<file path="src/rtl/reg_scoreboard_pkg.sv">
`default_nettype none
// ============================================================================
// Module      : reg_scoreboard_pkg
// Description : Register-number width, register count and zero-register
//               index shared by decode and the scoreboard.
// Revision    : 1.0 - initial release
// ============================================================================
package reg_scoreboard_pkg;

    localparam int c_REG_W    = 5;
    localparam int c_NREG     = 32;
    localparam int c_ZERO_REG = 0;

endpackage
`default_nettype wire

</file>
<file path="src/rtl/reg_scoreboard_sb_counter.sv">
`default_nettype none
// ============================================================================
// Module      : sb_counter
// Description : Saturating up/down pending-write counter with sync clear.
// Revision    : 1.0 - initial release
// ============================================================================
module sb_counter #(
    parameter int CNT_W = 2
) (
    input  logic clk,
    input  logic rst_n,
    input  logic i_clr,
    input  logic i_inc,
    input  logic i_dec,
    output logic o_full,
    output logic o_nonzero,
    output logic o_underflow
);

    logic [CNT_W-1:0] r_cnt;
    logic             w_dec_ok;

    assign o_full      = &r_cnt;
    assign o_nonzero   = |r_cnt;
    assign w_dec_ok    = i_dec & o_nonzero;
    assign o_underflow = i_dec & ~o_nonzero;

    // Simultaneous reserve and release hold, even when full.
    always_ff @(posedge clk or negedge rst_n) begin
        if (!rst_n) begin
            r_cnt <= '0;
        end else if (i_clr) begin
            r_cnt <= '0;
        end else if (i_inc && w_dec_ok) begin
            r_cnt <= r_cnt;
        end else if (i_inc) begin
            if (!o_full) begin
                r_cnt <= r_cnt + CNT_W'(1);
            end
        end else if (w_dec_ok) begin
            r_cnt <= r_cnt - CNT_W'(1);
        end
    end

endmodule
`default_nettype wire

</file>
<file path="src/rtl/reg_scoreboard.sv">
`default_nettype none
// ============================================================================
// Module      : reg_scoreboard
// Description : RAW/WAW register-hazard scoreboard between decode and
//               writeback; one pending-write counter per register.
// Revision    : 1.0 - initial release
// ============================================================================
module reg_scoreboard
    import reg_scoreboard_pkg::*;
#(
    parameter int NREG  = c_NREG,
    parameter int CNT_W = 2
) (
    input  logic               clk,
    input  logic               rst_n,
    input  logic [c_REG_W-1:0] r0num_i,
    input  logic               r0valid_i,
    input  logic [c_REG_W-1:0] r1num_i,
    input  logic               r1valid_i,
    input  logic [c_REG_W-1:0] rdnum_i,
    input  logic               rdreserve_i,
    input  logic               wb_valid_i,
    input  logic [c_REG_W-1:0] wb_rdnum_i,
    input  logic               flush_i,
    output logic               rsreserved_o,
    output logic [NREG-1:0]    busy_o,
    output logic               underflow_o
);

    logic [NREG-1:0] w_busy;
    logic [NREG-1:0] w_full;
    logic [NREG-1:0] w_uf;
    logic            r_underflow;

    assign w_busy[c_ZERO_REG] = 1'b0;
    assign w_full[c_ZERO_REG] = 1'b0;
    assign w_uf[c_ZERO_REG]   = 1'b0;

    generate
        for (genvar i = 1; i < NREG; i++) begin : g_reg
            logic w_inc;
            logic w_dec;

            assign w_inc = rdreserve_i & (rdnum_i == c_REG_W'(i));
            assign w_dec = wb_valid_i & (wb_rdnum_i == c_REG_W'(i));

            sb_counter #(
                .CNT_W (CNT_W)
            ) u_cnt (
                .clk         (clk),
                .rst_n       (rst_n),
                .i_clr       (flush_i),
                .i_inc       (w_inc),
                .i_dec       (w_dec),
                .o_full      (w_full[i]),
                .o_nonzero   (w_busy[i]),
                .o_underflow (w_uf[i])
            );
        end
    endgenerate

    // No writeback bypass: the stall is a function of registered state only.
    assign rsreserved_o = (r0valid_i & w_busy[r0num_i])
                        | (r1valid_i & w_busy[r1num_i])
                        | w_full[rdnum_i];

    always_ff @(posedge clk or negedge rst_n) begin
        if (!rst_n) begin
            r_underflow <= 1'b0;
        end else if (|w_uf) begin
            r_underflow <= 1'b1;
        end
    end

    assign busy_o      = w_busy;
    assign underflow_o = r_underflow;

endmodule
`default_nettype wire

</file>
<file path="config.mk">
export PLATFORM = ihp-sg13g2
export DESIGN_NAME = reg_scoreboard
export DESIGN_NICKNAME = d
export VERILOG_FILES = /design/src/rtl/reg_scoreboard_pkg.sv /design/src/rtl/reg_scoreboard_sb_counter.sv /design/src/rtl/reg_scoreboard.sv
export SDC_FILE = /design/constraint.sdc
export NUM_CORES = 1
export LEC_CHECK = 0
export BUFFER_PORTS_ARGS = -buffer_cell sg13g2_buf_2
export CORE_MARGIN = 25
export CORE_UTILIZATION = 56
export DETAILED_ROUTE_END_ITERATION = 16
export PLACE_DENSITY = 0.83
export SLEW_MARGIN = 20
export SYNTH_ARGS = -nofsm -noshare
export SYNTH_HDL_FRONTEND = slang
export SYNTH_SLANG_ARGS = --single-unit
</file>
<file path="constraint.sdc">
create_clock -name clk -period 1 [get_ports clk]
set_input_delay 0.05 -clock clk [delete_from_list [all_inputs] [get_ports clk]]
set_output_delay 0.05 -clock clk [all_outputs]
set_load 0.01 [all_outputs]
</file>
* Yosys cells after proc, flatten, opt, wreduce, memory -nomap -nowiden
Cells that the tools add are included.
** Word-level totals
- Register bits after elaboration :: 63
- Logic and storage cells :: 697
** Operators by class
- Add/sub/neg operators :: 62
- Order comparisons :: 3
- Equality and inequality tests :: 124
- Muxes and demuxes :: 161
- Bitwise logic cells :: 159
- Reduce and logical (&&, ||, !) cells :: 156
** Operators with widths (number)
- 2-to-1 mux 2 bit :: 155
- equality test 5 bit, second input constant :: 32
- bitwise AND 1 bit :: 126
- inequality test 3 bit, second input constant :: 31
- AND reduction 3 bit :: 31
- nonzero test 3 bit :: 31
- equality test 5 x 4 -> 1 bit, second input constant :: 16
- adder 2 x 1 -> 2 bit, second input constant :: 31
- inequality test 2 bit, second input constant :: 31
- AND reduction 2 bit :: 31
- OR reduction 2 bit :: 31
- subtractor 2 x 1 -> 2 bit, second input constant :: 31
- equality test 5 x 3 -> 1 bit, second input constant :: 8
- logical AND 1 bit :: 31
- inverter 1 bit :: 31
- OR reduction 31 bit :: 1
- equality test 5 x 2 -> 1 bit, second input constant :: 4
- less-than comparator 5 x 6 -> 1 bit, second input constant :: 3
- binary-select mux 1 bit (select 5 bit) :: 3
- equality test 5 x 1 -> 1 bit, second input constant :: 2
- 2-to-1 mux 1 bit :: 3
- OR 1 bit :: 2

* Logic depth before layout (Yosys ltp)
Gate-level depths: netlist (run 1).
- Depth in word-level cells :: 7
- Gate-level depth with buffers :: 9
- Mapped depth without buffers :: 7

* By module
Synthesis (run 1) repeated with hierarchy kept, for this count alone.
** Unflattened totals
- Cells, all modules :: 659
- Area, all modules :: 9400.3 sq um
** Modules (own cells, without submodules)
- sb_counter :: instances 31, cells an instance 15, area each 223.2 sq um, seq. area each 98.0 sq um
- reg_scoreboard :: instances 1, cells an instance 194, area each 2482.0 sq um, seq. area each 49.0 sq um

* Worst setup path after synthesis (run 1)
OpenSTA, ideal clock, no wires.
- Kind :: register to output
- Start :: register g_reg[6].u_cnt.r_cnt[0]
- End :: output rsreserved_o
- Arrival :: 955 ps
- Setup slack :: -5 ps
- Cell stages (with the launch flop) :: 8
- Path buffers :: 1
- Cells stage by stage :: dfrbpq_1 buf_4 nor2_1 mux4_1 a221oi_1 nor2_1 a221oi_1 or3_1
** On the way
- Cells in the longest elaborated chain, start to end :: 6
- Elaborated cells on any way between the ends :: 12
- Those cells by class :: mux: 6; bitwise: 4; reduce/logical: 2
** Ends and longest elaborated chain
- from (decl) :: line reg_scoreboard_sb_counter.sv:20 : logic [CNT_W-1:0] r_cnt;
- from (signal assigned) :: line reg_scoreboard_sb_counter.sv:35 : r_cnt <= r_cnt;
- from (signal assigned) :: line reg_scoreboard_sb_counter.sv:38 : r_cnt <= r_cnt + CNT_W'(1);
- from (signal assigned) :: line reg_scoreboard_sb_counter.sv:41 : r_cnt <= r_cnt - CNT_W'(1);
- OR reduction 2 bit :: line reg_scoreboard_sb_counter.sv:24 : assign o_nonzero = |r_cnt;
- binary-select mux 1 bit (select 5 bit) (on tied branches) :: line reg_scoreboard.sv:63, reg_scoreboard.sv:64
- 2-to-1 mux 1 bit (on tied branches) :: line reg_scoreboard.sv:63, reg_scoreboard.sv:64
- bitwise AND 1 bit (on tied branches) :: line reg_scoreboard.sv:63, reg_scoreboard.sv:64
- OR 1 bit :: line reg_scoreboard.sv:64 : | (r1valid_i & w_busy[r1num_i])
- OR 1 bit * :: line reg_scoreboard.sv:65 : | w_full[rdnum_i];
- to (decl) :: line reg_scoreboard.sv:25 : output logic rsreserved_o,
Every way passes the cells marked *; elsewhere a longest branch is shown, timed or not. The select of a mux whose other input is x is not followed.

* Final worst setup path (run 1)
- Start :: register g_reg[23].u_cnt.r_cnt[0]
- End :: output rsreserved_o
** On the way
- Cells in the longest elaborated chain, start to end :: 6
- Elaborated cells on any way between the ends :: 12
- Those cells by class :: mux: 6; bitwise: 4; reduce/logical: 2
** Ends and longest elaborated chain (line)
- from (decl) :: reg_scoreboard_sb_counter.sv:20
- from (signal assigned) :: reg_scoreboard_sb_counter.sv:35
- from (signal assigned) :: reg_scoreboard_sb_counter.sv:38
- from (signal assigned) :: reg_scoreboard_sb_counter.sv:41
- OR reduction 2 bit :: reg_scoreboard_sb_counter.sv:24
- binary-select mux 1 bit (select 5 bit) (on tied branches) :: reg_scoreboard.sv:63, reg_scoreboard.sv:64
- 2-to-1 mux 1 bit (on tied branches) :: reg_scoreboard.sv:63, reg_scoreboard.sv:64
- bitwise AND 1 bit (on tied branches) :: reg_scoreboard.sv:63, reg_scoreboard.sv:64
- OR 1 bit :: reg_scoreboard.sv:64
- OR 1 bit * :: reg_scoreboard.sv:65
Marked as above.

==> results of run 1 <==
## layout by cell type, fill, tap and decap left out, types with 7 or more instances in the layout
| master | n |
|---|---|
| buf_8 | 22 |
| buf_4 | 14 |
| nor2_1 | 42 |
| nor3_1 | 31 |
| inv_1 | 62 |
| and2_1 | 35 |
| a221oi_1 | 12 |
| nand2b_1 | 27 |
| buf_16 | 16 |
| and3_1 | 7 |
| a21oi_1 | 52 |
| dfrbpq_2 | 13 |
| nor2_2 | 30 |
| a21o_1 | 18 |
| a22oi_1 | 21 |
| mux2_1 | 21 |
| buf_2 | 104 |
| buf_1 | 225 |
| nand3_1 | 65 |
| nor3_2 | 19 |
| o21ai_1 | 60 |
| mux4_1 | 15 |
| nor2b_1 | 30 |
| nand4_1 | 18 |
| nand2_1 | 38 |
| nand3b_1 | 11 |
| dfrbpq_1 | 50 |
## cell families after synthesis
| group | after synthesis | share of synthesized area |
|---|---|---|
| buffers and inverters | 189 | 0.1577 |
| XOR/XNOR | 5 | 0.006562 |
| flip-flops | 63 | 0.2791 |
| multiplexers | 36 | 0.08613 |
| other | 1 | 0.0006562 |
| AND/OR/NAND/NOR | 379 | 0.3211 |
| AO/OA/AOI/OAI | 163 | 0.1489 |
## per-layer routing
metal | routed length, um | global-route usage | up-vias
Metal5 | 46 | 0 | -
Metal3 | 12360 | 0.1606 | 513
Metal1 | - | - | 3406
Metal2 | 14260 | 0.2830 | 3215
Metal4 | 3532 | 0.01521 | 9
## metrics by stage
stage	hold slack, ps	setup slack, ps	TNS, ps	instance area [um^2]	instances
6_report	109.9	-499.5	-548.0	13870	1095
3_5_place_dp	266.2	-225.5	-5089	12820	1072
3_3_place_gp	258.0	-186.6	-3311	12820	1072
4_1_cts	117.1	-454.9	-513.4	13700	1094
5_1_grt	57.55	-640.7	-868.6	13870	1095
2_1_floorplan	147.0	2.110	0	11070	836
## sequential cells by signal, indices dropped and copies added, names as in the netlist
signal         flops
g.u_cnt.r_cnt     62
underflow_o        1
## path summary, 6_finish.rpt
path / start / slack (ps) / endpoint
max: g_reg[23].u_cnt.r_cnt[0]$_DFFE_PN0P_ / -500 / rsreserved_o
min: rst_n / 110 / g_reg[16].u_cnt.r_cnt[1]$_DFFE_PN0P_
max reg2reg: g_reg[1].u_cnt.r_cnt[0]$_DFFE_PN0P_ / -50 / underflow_o$_DFFE_PN0P_
min reg2reg: underflow_o$_DFFE_PN0P_ / 340 / underflow_o$_DFFE_PN0P_
max in group asynchronous: rst_n / 680 / g_reg[7].u_cnt.r_cnt[0]$_DFFE_PN0P_
min in group clk: rdnum_i[0] / 190 / g_reg[10].u_cnt.r_cnt[1]$_DFFE_PN0P_
## repair_timing
action	in CTS	in global routing
resized for setup	20	44
hold endpoints to repair	3	0
pin swaps	6	16
setup buffers	4	5
hold buffers	1	0
setup endpoints to repair	9	25
## power breakdown
group / total [uW] / internal [uW] / switching [uW]
registers: 3440 / 3430 / 8.98
logic: 749 / 350 / 399
clock network: 3360 / 2400 / 959
## final cells by class
| type | instances | area share |
|---|---|---|
| Multi-Input combinational cell | 583 | 0.4576 |
| Tie cell | 1 | 0.0005232 |
| Clock buffer | 17 | 0.05402 |
| Inverter | 65 | 0.02603 |
| Timing Repair Buffer | 365 | 0.2373 |
| Clock inverter | 1 | 0.0003924 |
| Sequential cell | 63 | 0.2242 |
## worst reg2reg max path, delay by kind of cell (launching register included)
kind            cells  stage delay [ps]
compound gates      2              270
simple gates        3              260
flops               1              210
buf+inv             2              190
==> results.yml, run 1 <==
drt:
  finalWirelength_mm: 30.20
  dr.pass1.iters: 5
  ant_nets: 0
  drt_iter0_drc: 684
  drc_errors: 0
  dr_total_vias: 7143
  routed_via_density: 6.523
  wl_per_cell_um: 27.58
sta:
  finalHoldViolCount: 0
  fanout_violations: 1
  tightest_slew_ps: 292.8
  rsz0062_at_grt: "true"
  fmax_mhz: 666.9
  postLayoutSetupSlackWorst_ps: -499.5
  setup_violations: 2
  final.min_clock_period_ps: 1499
  min_period_over_period: 1.499
  drv_slew: 0
  relSlewSlack: 0.8832
  finClkSkew_ps: 19.71
critical_path:
  crit_path_start_kind: "flop"
  cp_cell_sequence: "buf_2 > nand3_1 > o21ai_1 > mux4_1 > nor3_1 > a221oi_1 > or3_1 > buf_2"
  endpoint_kind: "output port"
  worstRegToRegCells: 7
  cp.depth: 8
  crit_type: "flop to output port"
  crit_slowest_cell: "mux4_1"
  cp_num_buf_inv: 2
  path_max_fanout: 2
  worstPathArrival_ps: 1450
  critical_path.top_delay_family: "simple AND/OR/NAND/NOR gates"
  critPathMaxStageDelay_ps: 210
  worstPathRequired_ps: 950
  critPathMostFrequentCell: "buf_2"
synth:
  synth_seq_area_share: 0.2791
  ys_types: 38
  yosysTopAreaCellShare: 0.2791
  synth_common_cells: "69 x nor2_1, 65 x nand3_1, 64 x inv_1, 63 x dfrbpq_1, 60 x o21ai_1"
  yosysTopAreaCell: "dfrbpq_1"
  synth_cells: 836
  synth_most_common_cell: "nor2_1"
  synth_fp_nets: 863
  ys_ff_latch: 63
  synth.area.top_cells: "dfrbpq_1 28%, nand3_1 5.3%, mux4_1 5.2%"
  avgSynthCellArea_um2: 13.23
  yosysWarnings: 1
  syn-cell-area_mm2: 0.01106
  synthFlopType: "dfrbpq_1"
floorplan:
  row_count: 36
  die_area_mm2: 0.03631
  die_h_um: 190.5
  initial_core_util: 0.5819
  coreArea_mm2: 0.01901
  n_tap_cell: 0
  die_x_um: 190.5
  num_io_pins: 61
status:
  outcome: "finished with violations"
  violations: "fanout limit, setup timing"
power:
  p_leak_uw: 0.4335
  ir_worst_vdd_mv: 13.38
  p_per_area_mw_per_mm2: 543.7
  power.total_uw: 7541
cts:
  htreeDepth: 4
  clock-sinks: 63
  cts.clk_slew.worst_paths_ps: 30
  clk_latency_ps: 310
  ctsRootBufferMaster: "buf_8"
  cts_tree: "built"
  cts_buffers: 17
  clockBufferDepth: 2
grt:
  grt_max_degree: 17
  grt_pass1_wl_mm: 46.00
  antenna_found_initial: 0
  grt_use_total: 0.1108
  grt_pass1_vias: 6656
  overflow: 0
layout:
  fillers: 838
  syn_to_final_growth_pct: 25.41
  ff_latch_area_mm2: 0.003110
  drive_gt1_frac: 0.2174
  finish.utilization: 0.7298
  n_antenna_cell: 0
  multi_input_area_mm2: 0.006347
  nNetsFinal: 1123
run:
  drv_cap: 0
placed_design:
  place_congestion: 0.5206
  dp_hpwl_mm: 23.05
  io_buffers: 59
hold_path:
  hp-class: "input pin to asynchronous set/reset pin"
Power figures use the tool's default switching activity.
==> run 2, diff against run 1 <==
--- a/config.mk
+++ b/config.mk
@@ -6,10 +6,13 @@
 export NUM_CORES = 1
 export LEC_CHECK = 0
 export BUFFER_PORTS_ARGS = -buffer_cell sg13g2_buf_2
+export CELL_PAD_IN_SITES_DETAIL_PLACEMENT = 1
+export CELL_PAD_IN_SITES_GLOBAL_PLACEMENT = 1
 export CORE_MARGIN = 25
-export CORE_UTILIZATION = 56
+export CORE_UTILIZATION = 43
 export DETAILED_ROUTE_END_ITERATION = 16
 export PLACE_DENSITY = 0.83
+export SKIP_LAST_GASP = 1
 export SLEW_MARGIN = 20
 export SYNTH_ARGS = -nofsm -noshare
 export SYNTH_HDL_FRONTEND = slang
==> results.yml, run 2 (synthesis results as in run 1) <==
status:
  outcome: "finished with violations"
  violations: "fanout limit, setup timing"
drt:
  drc_errors: 0
  dr_total_vias: 7926
  drt_iter0_drc: 848
  routed_via_density: 7.070
  wl_per_cell_um: 35.92
  wl_metal2_mm: 19.21
  ant_nets: 0
  wl_metal3_mm: 15.93
  routed-wl-metal4_mm: 4.959
  finalWirelength_mm: 40.27
  dr.pass1.iters: 5
sta:
  fmax_mhz: 622.0
  setup_violations: 8
  postLayoutSetupSlackWorst_ps: -607.6
  rsz0062_at_grt: "true"
  relSlewSlack: 0.8992
  tns_ps: -914.7
  fanout_violations: 1
  tightest_slew_ps: 252.7
  finClkSkew_ps: 11.35
  finalHoldViolCount: 0
  final.min_clock_period_ps: 1608
  fin_hold_ws_ps: 137.8
  drv_slew: 0
  min_period_over_period: 1.608
layout:
  syn_to_final_growth_pct: 28.10
  layout_commonest_cell: "buf_1"
  top_register: "g.u_cnt.r_cnt"
  nNetsFinal: 1149
  largest_reg_flops: 62
  multi_input_area_mm2: 0.006369
  layout.cells.non_filler: 1121
  drive_gt1_frac: 0.2293
  n_antenna_cell: 0
  fillers: 1889
  ff_latch_area_mm2: 0.003130
  final_cell_mix: "245 x buf_1, 103 x buf_2, 65 x nand3_1, 62 x inv_1, 60 x o21ai_1"
power:
  p_leak_uw: 0.6485
  p_per_area_mw_per_mm2: 543.8
  ir_worst_vdd_mv: 18.40
cts:
  clk_latency_ps: 300
  htreeDepth: 4
  cts_buffers: 17
  clock-sinks: 63
  cts_tree: "built"
  ctsRootBufferMaster: "buf_8"
  cts.clk_slew.worst_paths_ps: 30
  clockBufferDepth: 2
floorplan:
  die_area_mm2: 0.04426
  die_h_um: 210.4
  initial_core_util: 0.4359
  coreArea_mm2: 0.02538
  n_tap_cell: 0
  num_io_pins: 61
  row_count: 42
  die_x_um: 210.4
critical_path:
  rrSetupSlack_ps: -100
  endpoint_kind: "output port"
  crit_type: "flop to output port"
  worstRegToRegCells: 6
  worstPathRequired_ps: 950
  worstPathArrival_ps: 1560
  rr_endpoint: "underflow_o$_DFFE_PN0P_"
  path_max_fanout: 3
  r2r_start: "g_reg[17].u_cnt.r_cnt[1]$_DFFE_PN0P_"
  crit_path_start_kind: "flop"
run:
  drv_cap: 0
grt:
  grt_pass1_vias: 7213
  grt_max_degree: 17
  overflow: 0
  grt_use_total: 0.1066
  antenna_found_initial: 0
  grt_pass1_wl_mm: 53.71
placed_design:
  place_congestion: 0.5304
  io_buffers: 59
  dp_slack_ps: -249.3
  dp_hpwl_mm: 27.04
  placed_cells: 1093
hold_path:
  hp-class: "input pin to asynchronous set/reset pin"
-- run 2: cell count changes in the layout (fill, tap and decap cells not counted), sizes merged --
| cell | before | now |
|---|---|---|
| buf | 381 | 407 |
-- run 2: critical path: stages (launching register included) --
cell and delay [ps]:
dfrbpq_1 230, nand3b_1 90, a21oi_1 80, a21o_1 110
a221oi_1 220, a221oi_1 160, buf_2 120, or3_1 150
buf_2 90
-- run 2: area by class of cell --
| class | count | area share |
|---|---|---|
| tie cells | 1 | 0.0005122 |
| repair buffers | 391 | 0.2504 |
| inverters | 65 | 0.02548 |
| flip-flops and latches | 63 | 0.2209 |
| clock buffers | 17 | 0.05289 |
| multi-input cells | 583 | 0.4495 |
| clock inverters | 1 | 0.0003842 |
-- run 2: how the worst max path moves through the flow --
stage,to,startpoint,cells after the start,slack [ps]
2_1_floorplan,rsreserved_o,g_reg[24].u_cnt.r_cnt[0]$_DFFE_PN0P_,7,2
4_1_cts,rsreserved_o,g_reg[26].u_cnt.r_cnt[1]$_DFFE_PN0P_,7,-460
3_3_place_gp,rsreserved_o,rdnum_i[3],10,-190
5_1_grt,rsreserved_o,g_reg[2].u_cnt.r_cnt[0]$_DFFE_PN0P_,8,-690
3_5_place_dp,g_reg[11].u_cnt.r_cnt[0]$_DFFE_PN0P_,rdnum_i[1],9,-250
6_report,rsreserved_o,g_reg[2].u_cnt.r_cnt[0]$_DFFE_PN0P_,8,-610
-- run 2: what timing repair did --
item / in CTS / in global routing
endpoints found under the setup margin: 17 / 24
endpoints found under the hold margin: 4 / 0
pin swaps: 17 / 24
hold buffers: 1 / 0
gates resized for setup: 49 / 32
setup buffers: 3 / 16
-- run 2: through the flow --
step                  util  instance area, um^2  power [uW]
CTS                 0.5498                13950        7610
detailed placement  0.5134                13030        4228
global placement    0.5134                13030        4199
floorplan                -                11070        3923
finish              0.5583                14170        7705
global route        0.5583                14170        7861
-- run 2: per-layer routing --
metal / up-vias / global-route usage / part of all wire
Metal4: 18 / 0.007954 / 0.12
Metal3: 650 / 0.1571 / 0.40
Metal2: 3806 / 0.2752 / 0.48
Metal1: 3452 / - / -
Metal5: - / 0 / 0.0041
-- run 2: power breakdown --
group	switching (uW)	internal, uW
Clock	1030	2400
Sequential	10.4	3430
Combinational	465	370
Total	1510	6200
==> run 3, diff against run 2 <==
--- a/config.mk
+++ b/config.mk
@@ -16,4 +16,5 @@
 export SLEW_MARGIN = 20
 export SYNTH_ARGS = -nofsm -noshare
 export SYNTH_HDL_FRONTEND = slang
+export SYNTH_HIERARCHICAL = 1
 export SYNTH_SLANG_ARGS = --single-unit
==> results.yml, run 3 <==
status:
  outcome: "finished with violations"
  violations: "fanout limit, setup timing"
power:
  power.total_uw: 7889
  p_leak_uw: 0.4427
  p_per_area_mw_per_mm2: 586.9
  ir_worst_vdd_mv: 21.12
drt:
  drt_iter0_drc: 1070
  dr_total_vias: 7998
  routed_via_density: 7.698
  finalWirelength_mm: 45.05
  ant_nets: 0
  dr.pass1.iters: 5
  wl_per_cell_um: 43.36
  drc_errors: 0
layout:
  layout_commonest_cell: "buf_1"
  nNetsFinal: 1054
  syn_to_final_growth_pct: 43.00
  finish.utilization: 0.6351
  drive_gt1_frac: 0.2637
  n_antenna_cell: 0
  final_cell_mix: "236 x buf_1, 114 x nor2_1, 110 x buf_2, 98 x o21ai_1, 45 x dfrbpq_1"
  largest_reg_flops: 62
  top_register: "g.u_cnt/r_cnt"
grt:
  grt_pass1_wl_mm: 61.05
  grt_pass1_vias: 7485
  overflow: 0
  grt_max_degree: 17
  antenna_found_initial: 0
  grt_use_total: 0.1427
floorplan:
  coreArea_mm2: 0.02117
  die_x_um: 197.9
  num_io_pins: 61
  die_area_mm2: 0.03915
  row_count: 38
  n_tap_cell: 0
  initial_core_util: 0.4441
  die_h_um: 197.9
sta:
  rsz0062_at_grt: "true"
  fanout_violations: 1
  setup_violations: 14
  finalHoldViolCount: 0
  final.min_clock_period_ps: 1567
  postLayoutSetupSlackWorst_ps: -566.6
  drv_slew: 0
  min_period_over_period: 1.567
  finClkSkew_ps: 7.791
  fmax_mhz: 638.3
  tightest_slew_ps: 265.3
  relSlewSlack: 0.8942
critical_path:
  crit_path_start_kind: "flop"
  endpoint_kind: "output port"
  worstPathArrival_ps: 1520
  crit_type: "flop to output port"
  path_max_fanout: 4
  worstPathRequired_ps: 950
synth:
  synthFlopType: "dfrbpq_1"
  yosysTopAreaCell: "dfrbpq_1"
  ys_types: 31
  synth.area.top_cells: "dfrbpq_1 33%, nor2_1 10%, o21ai_1 9.5%"
  ys_ff_latch: 63
  synth_most_common_cell: "nor2_1"
  synth_seq_area_share: 0.3283
  synth_common_cells: "129 x nor2_1, 98 x o21ai_1, 63 x dfrbpq_1, 36 x inv_1, 36 x nand2b_1"
  synth_fp_nets: 686
  synth_cells: 659
  avgSynthCellArea_um2: 14.26
  yosysTopAreaCellShare: 0.3283
  syn-cell-area_mm2: 0.009400
  yosysWarnings: 34
cts:
  clk_latency_ps: 310
  clock-sinks: 63
  clockBufferDepth: 2
  cts.clk_slew.worst_paths_ps: 30
  cts_buffers: 17
  cts_tree: "built"
  ctsRootBufferMaster: "buf_8"
  htreeDepth: 4
placed_design:
  place_congestion: 0.5156
  io_buffers: 59
  dp_hpwl_mm: 26.73
hold_path:
  hp-class: "input pin to asynchronous set/reset pin"
run:
  drv_cap: 0
==> run 3: kinds of logic (layout without fill, tap and decap cells) <==
logic type	after synthesis	in the layout	synth area share
AND/OR/NAND/NOR	351	351	0.3470
AO/OA/AOI/OAI	168	168	0.1818
flip-flops	63	63	0.3283
buffers and inverters	49	429	0.04729
multiplexers	27	27	0.09477
other	1	1	0.0007721
==> run 3: routing by layer <==
layer   up-vias  wire length, um  GRT usage
Metal1     3173                -          -
Metal2     3829            19670     0.3688
Metal3      964            15960     0.1760
Metal4       32             9302    0.05314
Metal5        -              122   0.001163
==> run 3: worst max-delay path: stages (launching register included) <==
cell and delay, ps:
dfrbpq_1 200, or2_2 200, mux4_1 250, mux4_1 240
nand3_1 70, nand4_1 120, buf_2 120
==> run 3: where the power goes <==
part | switching (uW) | internal, uW
Combinational | 411 | 336
Clock | 1160 | 2540
Sequential | 8.14 | 3430
Total | 1580 | 6310
==> run 3: path summary, 6_finish.rpt <==
check                                                startpoint                                   end  slack [ps]  cells after the start
max in group asynchronous                                 rst_n  g_reg[31].u_cnt/r_cnt[0]$_DFFE_PN0P_         560                      3
min in group clk                                  wb_rdnum_i[3]  g_reg[25].u_cnt/r_cnt[0]$_DFFE_PN0P_         250                      6
setup reg to reg           g_reg[27].u_cnt/r_cnt[0]$_DFFE_PN0P_               underflow_o$_DFFE_PN0P_        -170                      6
hold / removal                                            rst_n   g_reg[8].u_cnt/r_cnt[0]$_DFFE_PN0P_          30                      1
hold reg to reg            g_reg[17].u_cnt/r_cnt[1]$_DFFE_PN0P_  g_reg[17].u_cnt/r_cnt[1]$_DFFE_PN0P_         440                      3
setup / recovery           g_reg[21].u_cnt/r_cnt[0]$_DFFE_PN0P_                          rsreserved_o        -570                      6
==> run 3: layout make-up <==
type,instances,area [um^2]
inverters,36,197.8
tie cells,1,7.258
repair buffers,362,3228
clock inverters,1,5.443
flip-flops and latches,63,3119
clock buffers,30,843.7
multi-input cells,546,6042
fillers,1511,7724
==> run 3: metrics by stage <==
stage	setup slack, ps	cell area (um^2)	instances	hold WS [ps]	TNS, ps
4_1_cts	-532.0	13050	1028	24.44	-599.3
2_1_floorplan	0.7109	9415	659	102.7	0
6_report	-566.6	13440	1039	31.83	-1263
3_3_place_gp	-258.8	12010	989	238.9	-4296
5_1_grt	-643.1	13440	1039	32.68	-1837
3_5_place_dp	-318.2	12010	989	241.9	-9844
==> run 3: what timing repair did <==
action,CTS,global route
setup buffers,8,13
endpoints found under the setup margin,15,35
gates cloned,0,0
gates resized for setup,26,62
pin swaps,26,33
hold buffers,1,0
hold endpoints to repair,1,0
